$ cat src/rtl/fv_pkg.sv
// Shared types and helpers for the ciphertext adder datapath.
package fv_pkg;

  typedef enum logic [1:0] {
    IDLE  = 2'd0,
    RUN   = 2'd1,
    FAULT = 2'd2
  } fsm_state_t;

  // Message scale factor: 2^(qw-mw).
  function automatic int unsigned delta_of(input int unsigned qw, input int unsigned mw);
    return 32'd1 << (qw - mw);
  endfunction

endpackage

$ cat src/rtl/coeff_fifo.sv
// Small synchronous FIFO holding product coefficients (data plus last bit).
module coeff_fifo #(
  parameter int unsigned DEPTH = 4,
  parameter int unsigned WIDTH = 6
) (
  input  logic             clk,
  input  logic             a_rst_n,
  input  logic             push,
  input  logic             pop,
  input  logic [WIDTH-1:0] wdata,
  output logic [WIDTH-1:0] rdata,
  output logic             full,
  output logic             empty
);

  localparam int unsigned AW = (DEPTH > 1) ? $clog2(DEPTH) : 1;
  localparam int unsigned CW = $clog2(DEPTH + 1);

  logic [WIDTH-1:0] mem [DEPTH];
  logic [AW-1:0]    wr_ptr;
  logic [AW-1:0]    rd_ptr;
  logic [CW-1:0]    count;
  logic             do_push;
  logic             do_pop;

  assign full    = (count == CW'(DEPTH));
  assign empty   = (count == '0);
  assign do_push = push && !full;
  assign do_pop  = pop && !empty;
  assign rdata   = mem[rd_ptr];

  // Storage carries no reset; occupancy alone decides what is valid.
  always_ff @(posedge clk) begin
    if (do_push) mem[wr_ptr] <= wdata;
  end

  always_ff @(posedge clk or negedge a_rst_n) begin
    if (!a_rst_n) begin
      wr_ptr <= '0;
      rd_ptr <= '0;
      count  <= '0;
    end else begin
      if (do_push) wr_ptr <= (wr_ptr == AW'(DEPTH - 1)) ? '0 : wr_ptr + AW'(1);
      if (do_pop)  rd_ptr <= (rd_ptr == AW'(DEPTH - 1)) ? '0 : rd_ptr + AW'(1);
      case ({do_push, do_pop})
        2'b10:   count <= count + CW'(1);
        2'b01:   count <= count - CW'(1);
        default: count <= count;
      endcase
    end
  end

endmodule

$ cat src/rtl/ct_adder.sv
// Ciphertext coefficient adder: c = z + sign_ext(e) + m*DELTA (mod 2^QW),
// with product buffering, polynomial framing checks and overflow fault state.
module ct_adder
  import fv_pkg::*;
#(
  parameter int unsigned N  = 4,
  parameter int unsigned QW = 5,
  parameter int unsigned EW = 3,
  parameter int unsigned MW = 1
) (
  input  logic          clk,
  input  logic          a_rst_n,
  input  logic          z_vld,
  output logic          z_rdy,
  input  logic [QW-1:0] z,
  input  logic          z_last,
  input  logic          e_vld,
  output logic          e_rdy,
  input  logic [EW-1:0] e,
  input  logic          e_last,
  input  logic          m_vld,
  output logic          m_rdy,
  input  logic [MW-1:0] m,
  input  logic          m_last,
  output logic          c_vld,
  input  logic          c_rdy,
  output logic [QW-1:0] c,
  output logic          c_last,
  output logic          err
);

  localparam int unsigned DELTA = delta_of(QW, MW);
  localparam int unsigned CNTW  = $clog2(N);
  localparam int unsigned FW    = QW + 1;

  fsm_state_t      state;
  fsm_state_t      state_nxt;
  logic            push;
  logic            fire;
  logic            overflow;
  logic            fifo_full;
  logic            fifo_empty;
  logic [FW-1:0]   fifo_rdata;
  logic [QW-1:0]   fifo_z;
  logic            fifo_last;
  logic [CNTW-1:0] cnt;
  logic            at_end;
  logic            misalign;
  logic [QW-1:0]   sum;

  coeff_fifo #(
    .DEPTH (N),
    .WIDTH (FW)
  ) u_fifo (
    .clk     (clk),
    .a_rst_n (a_rst_n),
    .push    (push),
    .pop     (fire),
    .wdata   ({z_last, z}),
    .rdata   (fifo_rdata),
    .full    (fifo_full),
    .empty   (fifo_empty)
  );

  assign fifo_z    = fifo_rdata[QW-1:0];
  assign fifo_last = fifo_rdata[QW];

  always_ff @(posedge clk or negedge a_rst_n) begin
    if (!a_rst_n) state <= IDLE;
    else          state <= state_nxt;
  end

  // Handshakes are only open in RUN; an ignored backpressure traps in FAULT.
  always_comb begin
    state_nxt = state;
    z_rdy     = 1'b0;
    e_rdy     = 1'b0;
    m_rdy     = 1'b0;
    push      = 1'b0;
    fire      = 1'b0;
    overflow  = 1'b0;
    case (state)
      IDLE: state_nxt = RUN;
      RUN: begin
        z_rdy    = !fifo_full;
        push     = z_vld && !fifo_full;
        overflow = z_vld && fifo_full;
        fire     = !fifo_empty && e_vld && m_vld && (!c_vld || c_rdy);
        e_rdy    = fire;
        m_rdy    = fire;
        if (overflow) state_nxt = FAULT;
      end
      FAULT:   state_nxt = FAULT;
      default: state_nxt = IDLE;
    endcase
  end

  assign at_end   = (cnt == CNTW'(N - 1));
  assign misalign = fire && ((fifo_last != at_end) || (e_last != at_end) || (m_last != at_end));
  assign sum      = fifo_z + QW'($signed(e)) + QW'(DELTA * 32'(m));

  always_ff @(posedge clk or negedge a_rst_n) begin
    if (!a_rst_n) begin
      c      <= '0;
      c_vld  <= 1'b0;
      c_last <= 1'b0;
      err    <= 1'b0;
      cnt    <= '0;
    end else begin
      if (overflow || misalign) err <= 1'b1;
      if (fire) cnt <= at_end ? '0 : cnt + CNTW'(1);
      if (state == FAULT || overflow) begin
        c_vld <= 1'b0;
      end else if (fire) begin
        c      <= sum;
        c_vld  <= 1'b1;
        c_last <= at_end;
      end else if (c_rdy) begin
        c_vld <= 1'b0;
      end
    end
  end

endmodule

$ cat config.mk
export PLATFORM = ihp-sg13g2
export DESIGN_NAME = ct_adder
export DESIGN_NICKNAME = d
export VERILOG_FILES = /design/src/rtl/fv_pkg.sv /design/src/rtl/coeff_fifo.sv /design/src/rtl/ct_adder.sv
export SDC_FILE = /design/constraint.sdc
export NUM_CORES = 1
export LEC_CHECK = 0
export ABC_AREA = 1
export BUFFER_PORTS_ARGS = -buffer_cell sg13g2_buf_2
export CORE_MARGIN = 20
export CORE_UTILIZATION = 59
export CTS_BUF_LIST = sg13g2_buf_2
export DETAILED_ROUTE_END_ITERATION = 10
export PLACE_DENSITY = 0.83
export SYNTH_ARGS = -nofsm -noshare
export SYNTH_HDL_FRONTEND = slang
export SYNTH_SLANG_ARGS = --single-unit
$ cat constraint.sdc
create_clock -name clk -period 1.5 [get_ports clk]
set_input_delay 0.15 -clock clk [delete_from_list [all_inputs] [get_ports clk]]
set_output_delay 0.15 -clock clk [all_outputs]
set_load 0.005 [all_outputs]
==> flow_metrics.env, run 1 <==
export IMPL_status="completed"
export IMPL_hold_viol_final=0
export IMPL_worst_path_max_fanout=8
export IMPL_clk_latency_ns=0.25
export IMPL_critPathMaxStageDelay_ns=0.27
export IMPL_path_delay_family="simple AND/OR/NAND/NOR gates"
export IMPL_cp_slowest_cell="dfrbpq_1"
export IMPL_dpl_cell_area_sq_um=4280
export IMPL_core_sq_um=6130
export IMPL_finalCriticalPeriod_ns=1.34
export IMPL_routedWlPerCell_microns=18.7
export IMPL_firstDrtPassIters=4
export IMPL_grt_pass1_vias=1649
export IMPL_cts_tree="built"
export IMPL_syn_inst=243
export IMPL_synth_seq_area_share=0.540
export IMPL_start_kind="flop"
export IMPL_antenna_found_initial=0
export IMPL_whs_ns=0.118
export IMPL_end_kind="flop"
export IMPL_antenna_cells=0
export IMPL_initial_core_util=0.637
export IMPL_place_hpwl_mm=4.58
export IMPL_setup_viol=0
export IMPL_cts_root_buf="buf_2"
export IMPL_tightest_slew_ns=0.211
export IMPL_final_antenna_net_count=0
export IMPL_cts_made_buffers=9
export IMPL_port_buffers=28
export IMPL_nets=325
export IMPL_rsz0062_at_grt="no"
export IMPL_ys_top_cells_by_count="50 x nand2_1, 43 x dfrbpq_1, 35 x o21ai_1"
export IMPL_grt_pass1_wl_mm=9.55
export IMPL_r2r_end="c[4]"
export IMPL_routabilityCongestion=0.473
export IMPL_synth_top_area_share=0.540
export IMPL_reg2reg_from="u_fifo.rd_ptr[0]"
export IMPL_critPathKind="reg2reg"
export IMPL_rr_worst_depth=11
export IMPL_drtIter0Drc=57
export IMPL_drv_cap=0
export IMPL_power_density_nw_per_um2=940
export IMPL_cts_setup_buffers=0
export IMPL_path_buf_inv=1
export IMPL_max_freq_mhz=744
export IMPL_rows=20
export IMPL_synth_cell_types=29
export IMPL_ioPinCount=29
export IMPL_setup_tns_ns=0
export IMPL_grt_usage=0.0592
export IMPL_ctsHoldBuffers=0
export IMPL_drc_errors=0
export IMPL_area_growth_pct=12.3
export IMPL_vias=1638
export IMPL_worst_path_most_repeated_cell="nand2_1"
export IMPL_hold_path_class="in2async"
export IMPL_drv_fanout=0
export IMPL_final_area_sq_um=4390
export IMPL_synthTopCellsByArea="dfrbpq_1 54%, nand2_1 9.3%, o21ai_1 8.1%, xnor2_1 4.1%, inv_1 3.8%"
export IMPL_synth_most_common_cell="nand2_1"
export IMPL_grt_start_max_net_pins=9
export IMPL_skew_ns=0.00485
export IMPL_synth_area_per_cell_sq_um=16.1
export IMPL_power_leakage_nw=133
export IMPL_dpl_worst_slack_ns=0.186
export IMPL_drive_gt1_frac=0.187
export IMPL_routed_wl_mm=5.78
export IMPL_critical_path_cell_chain="buf_1, a21oi_2, o21ai_1, nand2_2, xnor2_1, nor3_1, nor2b_1, nand2_1, nand2_1, nand3_1, nand2_1"
export IMPL_clockBufferDepth=2
export IMPL_dieArea_sq_um=14700
export IMPL_dieWidth_microns=121
export IMPL_htree_num_levels=3
export IMPL_vdd_drop_max_v=0.00878
export IMPL_cts_sinks=43
export IMPL_synth_flop_cell="dfrbpq_1"
export IMPL_worst_r2r_setup_slack_ns=0.16
export IMPL_crit_required_ns=1.63
export IMPL_ys_ff_latch=43
export IMPL_slew_headroom=0.916
export IMPL_post_cts_resized=0
export IMPL_routed_via_density=5.28
export IMPL_netlist_area_sq_um=3900
export IMPL_finish_utilization=0.715
export IMPL_finalMaxSlewViolations=0
export IMPL_yosysWarnings=1
export IMPL_period_share=0.896
export IMPL_arrival_ns=1.48
export IMPL_yosysTopAreaCell="dfrbpq_1"
export IMPL_cts_clk_slew_worst_paths_ns=0.06
export IMPL_overflow=0
export IMPL_setup_ws_ns=0.156
export IMPL_nWellTaps=0
export IMPL_die_h_microns=121
-- layout make-up --
type	count	area [sq um]
Timing Repair Buffer	38	332
Inverter	30	169
Clock buffer	9	81.6
Tie cell	24	174
Fill cell	286	1750
Multi-Input combinational cell	161	1500
Clock inverter	5	27.2
Sequential cell	43	2110
-- layer usage --
metal	GRT usage	vias up	wire length (microns)
Metal1	-	917	-
Metal2	0.153	704	3060
Metal3	0.0912	17	2580
Metal4	0	0	136
Metal5	0	-	0
-- registers in the layout, indices dropped and copies added, names as in the netlist --
name	count
c_vld	1
u_fifo.wr_ptr	2
err	1
c	5
u_fifo.count	3
c_last	1
u_fifo.mem	24
cnt	2
u_fifo.rd_ptr	2
state	2
-- power by group --
part,internal [mW],switching [mW]
logic,0.552,0.726
registers,2.26,0.222
clock network,0.128,0.238
total,2.94,1.19
-- per-stage QoR --
stage	power, mW	cells
3_3_place_gp	3.74	296
5_1_grt	4.42	310
3_5_place_dp	3.79	296
6_report	4.12	310
2_1_floorplan	3.51	266
4_1_cts	4.15	310
-- cell usage in the layout, fill, tap and decap left out --
| cell type | instances |
|---|---|
| nand2_1 | 50 |
| nand3_1 | 9 |
| dfrbpq_1 | 43 |
| a21o_1 | 2 |
| inv_2 | 3 |
| a22oi_1 | 2 |
| o21ai_1 | 35 |
| and2_1 | 1 |
| tiehi | 24 |
| nor2_2 | 4 |
| xor2_1 | 2 |
| nand2b_1 | 3 |
| nor3_1 | 2 |
| nor4_1 | 1 |
| and3_1 | 1 |
| nor2_1 | 9 |
| nor2b_1 | 4 |
| a21oi_1 | 14 |
| xnor2_1 | 11 |
| nor2b_2 | 2 |
| a21oi_2 | 5 |
| nor3_2 | 1 |
| nand2_2 | 3 |
| inv_1 | 32 |
| buf_1 | 7 |
| buf_2 | 40 |
-- worst max path at each step --
stage	from	to	cells after the start
finish	u_fifo.rd_ptr[0]	c[4]	11
global route	u_fifo.rd_ptr[0]	c[4]	11
CTS	u_fifo.rd_ptr[0]	c[4]	11
detailed placement	u_fifo.rd_ptr[0]	c[4]	11
global placement	u_fifo.rd_ptr[0]	c[4]	10
floorplan	u_fifo.rd_ptr[0]	c[4]	10
-- cell families after synthesis --
logic type             count (synthesis)  synth area share
AO/OA/AOI/OAI                         58             0.145
XOR/XNOR                              13            0.0483
buffers and inverters                 38            0.0757
flip-flops                            43             0.540
other                                  1           0.00186
AND/OR/NAND/NOR                       90             0.190
No activity file was read; power rests on OpenSTA's default activity.
==> inputs of run 2 (changes only) <==
clock period = 1.3 ns   (was 1.5 ns; I/O delays follow)
==> flow_metrics.env, run 2 (synthesis results as in run 1) <==
export IMPL_rows=20
export IMPL_skew_ns=0.00699
export IMPL_final_area_sq_um=4460
export IMPL_routed_wl_mm=6.00
export IMPL_rsz0062_at_grt="yes"
export IMPL_clockBufferDepth=2
export IMPL_overflow=0
export IMPL_drv_fanout=0
export IMPL_p_int_mw=3.43
export IMPL_cts_tree="built"
export IMPL_power_density_nw_per_um2=1080
export IMPL_largest_register_ffs=24
export IMPL_cts_root_buf="buf_2"
export IMPL_worst_path_most_repeated_cell="inv_1"
export IMPL_drv_cap=0
export IMPL_grt_pass1_vias=1699
export IMPL_finalCriticalPeriod_ns=1.24
export IMPL_hold_path_class="in2reg"
export IMPL_cp_slowest_cell="dfrbpq_1"
export IMPL_crit_start="state[0]"
export IMPL_whs_path_depth=4
export IMPL_power_switching_mw=1.41
export IMPL_critPathKind="reg2reg"
export IMPL_path_delay_family="simple AND/OR/NAND/NOR gates"
export IMPL_metal2_length_mm=3.19
export IMPL_setup_viol=0
export IMPL_critical_path_depth=9
export IMPL_ioPinCount=29
export IMPL_core_sq_um=6130
export IMPL_vias=1660
export IMPL_top_register="u_fifo.mem"
export IMPL_reg2reg_from="state[0]"
export IMPL_grt_start_max_net_pins=9
export IMPL_place_hpwl_mm=4.71
export IMPL_layout_commonest_cell="nand2_1"
export IMPL_crit_required_ns=1.43
export IMPL_die_h_microns=121
export IMPL_routed_via_density=5.24
export IMPL_path_buf_inv=3
export IMPL_final_antenna_net_count=0
export IMPL_tightest_slew_ns=0.191
export IMPL_nets=332
export IMPL_swShare=0.291
export IMPL_mostFrequentLayoutCells="49 x nand2_1, 43 x buf_2, 42 x dfrbpq_1"
export IMPL_drive_gt1_frac=0.205
export IMPL_setup_tns_ns=0
export IMPL_slew_headroom=0.924
export IMPL_hold_viol_final=0
export IMPL_rr_worst_depth=9
export IMPL_vdd_drop_max_v=0.0119
export IMPL_finalMaxSlewViolations=0
export IMPL_area_growth_pct=14.2
export IMPL_critPathMaxStageDelay_ns=0.22
export IMPL_routedWlPerCell_microns=18.9
export IMPL_critical_path_cell_chain="inv_1, nor2_2, inv_1, a21oi_2, nand2_2, nor2_1, nand2_1, buf_2, o21ai_1"
export IMPL_antenna_cells=0
export IMPL_top_regs="u_fifo.mem (24), c (5), u_fifo.count (3)"
export IMPL_cts_made_buffers=9
export IMPL_pwr_share_clk=0.087
export IMPL_grt_usage=0.0618
export IMPL_finish_utilization=0.727
export IMPL_cts_clk_slew_worst_paths_ns=0.07
export IMPL_nWellTaps=0
export IMPL_routabilityCongestion=0.473
export IMPL_max_freq_mhz=809
export IMPL_firstDrtPassIters=4
export IMPL_drc_errors=0
export IMPL_status="completed"
export IMPL_metal3_length_mm=2.68
export IMPL_htree_num_levels=3
export IMPL_worst_path_max_fanout=8
export IMPL_arrival_ns=1.36
export IMPL_p_comb_frac=0.323
export IMPL_grt_pass1_wl_mm=9.95
export IMPL_period_share=0.951
export IMPL_power_total_mw=4.84
export IMPL_dpl_worst_slack_ns=0.0885
export IMPL_start_kind="flop"
export IMPL_initial_core_util=0.637
export IMPL_end_kind="flop"
export IMPL_cts_sinks=43
export IMPL_antenna_found_initial=0
export IMPL_dpl_cell_area_sq_um=4330
export IMPL_dieArea_sq_um=14700
export IMPL_ctsHoldBuffers=0
export IMPL_port_buffers=28
export IMPL_dieWidth_microns=121
export IMPL_power_leakage_nw=129
export IMPL_route_metal4_wl_microns=123
export IMPL_setup_ws_ns=0.0642
export IMPL_min_from="c_rdy"
export IMPL_power_frac_seq=0.590
export IMPL_drtIter0Drc=93
export IMPL_clk_latency_ns=0.25
## run 2: cell count changes in the layout (fill, tap and decap cells not counted), sizes merged
cell,before,now
buf,47,54
## run 2: per-stage QoR
stage / hold slack (ns) / cells
after floorplan: 0.227 / 266
after global placement: 0.272 / 302
after detailed placement: 0.282 / 302
after CTS: 0.0785 / 316
after global routing: 0.0711 / 317
final: 0.0861 / 317
## run 2: area by class of cell
cell class / count / area [sq um]
clock buffer: 9 / 81.6
clock inverter: 5 / 27.2
fill: 282 / 1670
inverter: 30 / 169
multi-input combinational: 161 / 1500
sequential: 43 / 2110
tie: 24 / 174
timing repair buffer: 45 / 396
## run 2: power by group through the flow
stage	clock, mW	sequential (mW)	combinational, mW
floorplan	0	2.83	1.23
global placement	0	2.88	1.48
detailed placement	0	2.89	1.53
CTS	0.436	2.85	1.54
global route	0.481	2.91	1.77
finish	0.421	2.86	1.56
## run 2: what timing repair did
item / CTS / global route
setup buffers: 0 / 1
setup endpoints to repair: 0 / 19
gates resized for setup: 0 / 6
## run 2: per-layer routing
layer / up-vias / track usage / share of wire
Metal5: - / 0 / 0
Metal4: 0 / 0 / 0.021
Metal3: 25 / 0.0945 / 0.45
Metal2: 701 / 0.161 / 0.53
Metal1: 934 / - / -
## run 2: worst paths after layout
check / slack (ns) / endpoint
max in group asynchronous: 0.92 / c[4]
max: 0.06 / u_fifo.mem[2][3]
min reg2reg: 0.30 / u_fifo.mem[3][4]
min in group asynchronous: 0.11 / u_fifo.count[2]
min: 0.09 / c_vld
max reg2reg: 0.06 / u_fifo.mem[2][3]
## run 2: worst register-to-register path, delay by kind of cell, from the launching register on
family / cells / stage delay (ns)
DFF: 1 / 0.22
AOI/OAI and AO/OA: 2 / 0.18
and+or+nand+nor: 4 / 0.45
buffers and inverters: 3 / 0.27
==> inputs of run 3 (changes only) <==
RECOVER_POWER = 50   (was not set)
==> flow_metrics.env, run 3 (synthesis results as in run 1) <==
export IMPL_status="completed"
export IMPL_path_delay_family="simple AND/OR/NAND/NOR gates"
export IMPL_path_buf_inv=3
export IMPL_finalCriticalPeriod_ns=1.24
export IMPL_antenna_found_initial=0
export IMPL_ctsHoldBuffers=0
export IMPL_end_kind="flop"
export IMPL_grt_start_max_net_pins=9
export IMPL_hold_path_class="in2reg"
export IMPL_dpl_worst_slack_ns=0.0885
export IMPL_rr_worst_depth=9
export IMPL_dpl_cell_area_sq_um=4330
export IMPL_final_area_sq_um=4440
export IMPL_critPathKind="reg2reg"
export IMPL_die_h_microns=121
export IMPL_crit_required_ns=1.43
export IMPL_largest_register_ffs=24
export IMPL_final_antenna_net_count=0
export IMPL_ioPinCount=29
export IMPL_vias=1676
export IMPL_htree_num_levels=3
export IMPL_cts_root_buf="buf_2"
export IMPL_grt_usage=0.0618
export IMPL_cp_slowest_cell="dfrbpq_1"
export IMPL_power_leakage_nw=128
export IMPL_power_density_nw_per_um2=1090
export IMPL_tightest_slew_ns=0.194
export IMPL_routed_wl_mm=5.99
export IMPL_drc_errors=0
export IMPL_setup_viol=0
export IMPL_drv_fanout=0
export IMPL_cts_tree="built"
export IMPL_period_share=0.956
export IMPL_skew_ns=0.00819
export IMPL_slew_headroom=0.923
export IMPL_start_kind="flop"
export IMPL_antenna_cells=0
export IMPL_whs_ns=0.0862
export IMPL_initial_core_util=0.637
export IMPL_top_register="u_fifo.mem"
export IMPL_drtIter0Drc=87
export IMPL_power_total_mw=4.82
export IMPL_routabilityCongestion=0.473
export IMPL_mostFrequentLayoutCells="49 x nand2_1, 42 x dfrbpq_1, 35 x o21ai_1"
export IMPL_clk_latency_ns=0.25
export IMPL_nWellTaps=0
export IMPL_cts_made_buffers=9
export IMPL_grt_pass1_vias=1699
export IMPL_firstDrtPassIters=4
export IMPL_dieArea_sq_um=14700
export IMPL_area_growth_pct=13.8
export IMPL_critical_path_cell_chain="inv_1, nor2_2, inv_1, a21oi_2, nand2_2, nor2_1, nand2_1, buf_2, o21ai_1"
export IMPL_drv_cap=0
export IMPL_worst_path_max_fanout=8
export IMPL_cts_clk_slew_worst_paths_ns=0.07
export IMPL_arrival_ns=1.37
export IMPL_whs_path_depth=4
export IMPL_vdd_drop_max_v=0.0120
export IMPL_place_hpwl_mm=4.71
export IMPL_drive_gt1_frac=0.177
export IMPL_routedWlPerCell_microns=18.9
export IMPL_critical_path_depth=9
export IMPL_overflow=0
export IMPL_critPathMaxStageDelay_ns=0.22
export IMPL_finalMaxSlewViolations=0
export IMPL_layout_commonest_cell="nand2_1"
export IMPL_cts_sinks=43
export IMPL_dieWidth_microns=121
export IMPL_rows=20
export IMPL_top_regs="u_fifo.mem (24), c (5), u_fifo.count (3)"
export IMPL_nets=332
export IMPL_port_buffers=28
export IMPL_core_sq_um=6130
export IMPL_clockBufferDepth=2
export IMPL_routed_via_density=5.29
export IMPL_grt_pass1_wl_mm=9.95
export IMPL_worst_path_most_repeated_cell="inv_1"
export IMPL_rsz0062_at_grt="yes"
export IMPL_max_freq_mhz=804
export IMPL_hold_viol_final=0
export IMPL_setup_ws_ns=0.0568
-- run 3: cell types whose count changed in the layout (fill, tap and decap cells not counted) --
| cell | previous run | this run |
|---|---|---|
| buf_1 | 10 | 19 |
| buf_2 | 43 | 34 |
-- run 3: area by class of cell --
cell class	count	area (sq um)
clock buffers	9	81.6
clock inverters	5	27.2
fillers	290	1690
inverters	30	169
multi-input cells	161	1500
flip-flops and latches	43	2110
tie cells	24	174
repair buffers	45	379
-- run 3: stage by stage --
stage | std cells | utilization | TNS (ns)
CTS | 316 | 0.723 | 0
finish | 317 | 0.725 | 0
floorplan | 266 | - | 0
global placement | 302 | 0.706 | 0
global route | 317 | 0.725 | -0.429
detailed placement | 302 | 0.706 | 0
-- run 3: worst register-to-register path: stages (launching register included) --
cell and delay, ns:
dfrbpq_1 0.22, inv_1 0.05, nor2_2 0.09, inv_1 0.06, a21oi_2 0.08, nand2_2 0.11
nor2_1 0.11, nand2_1 0.15, buf_2 0.17, o21ai_1 0.11
-- run 3: worst paths after layout --
check	from	slack, ns	to
setup reg to reg	state[0]	0.06	u_fifo.mem[2][3]
hold reg to reg	u_fifo.mem[0][2]	0.30	u_fifo.mem[0][2]
hold / removal	c_rdy	0.09	c_vld
min in group asynchronous	a_rst_n	0.20	u_fifo.count[2]
max in group asynchronous	a_rst_n	0.84	c[3]
setup / recovery	state[0]	0.06	u_fifo.mem[2][3]
-- run 3: repair_timing --
action                                  4_1_cts  5_1_grt
setup buffers                                 0        1
gates resized for setup                       0        6
endpoints found under the setup margin        0       19
-- run 3: metal layers --
layer	routed length, microns	global-route usage	part of all wire	vias to the layer above
Metal1	-	-	-	934
Metal2	3230	0.161	0.54	721
Metal3	2690	0.0945	0.45	21
Metal4	75	0	0.013	0
Metal5	0	0	0	-
-- run 3: report_power, final --
| part | total (mW) | switching (mW) | internal [mW] |
|---|---|---|---|
| Clock | 0.424 | 0.276 | 0.148 |
| Combinational | 1.55 | 0.892 | 0.653 |
| Sequential | 2.85 | 0.247 | 2.61 |
| Total | 4.82 | 1.42 | 3.41 |
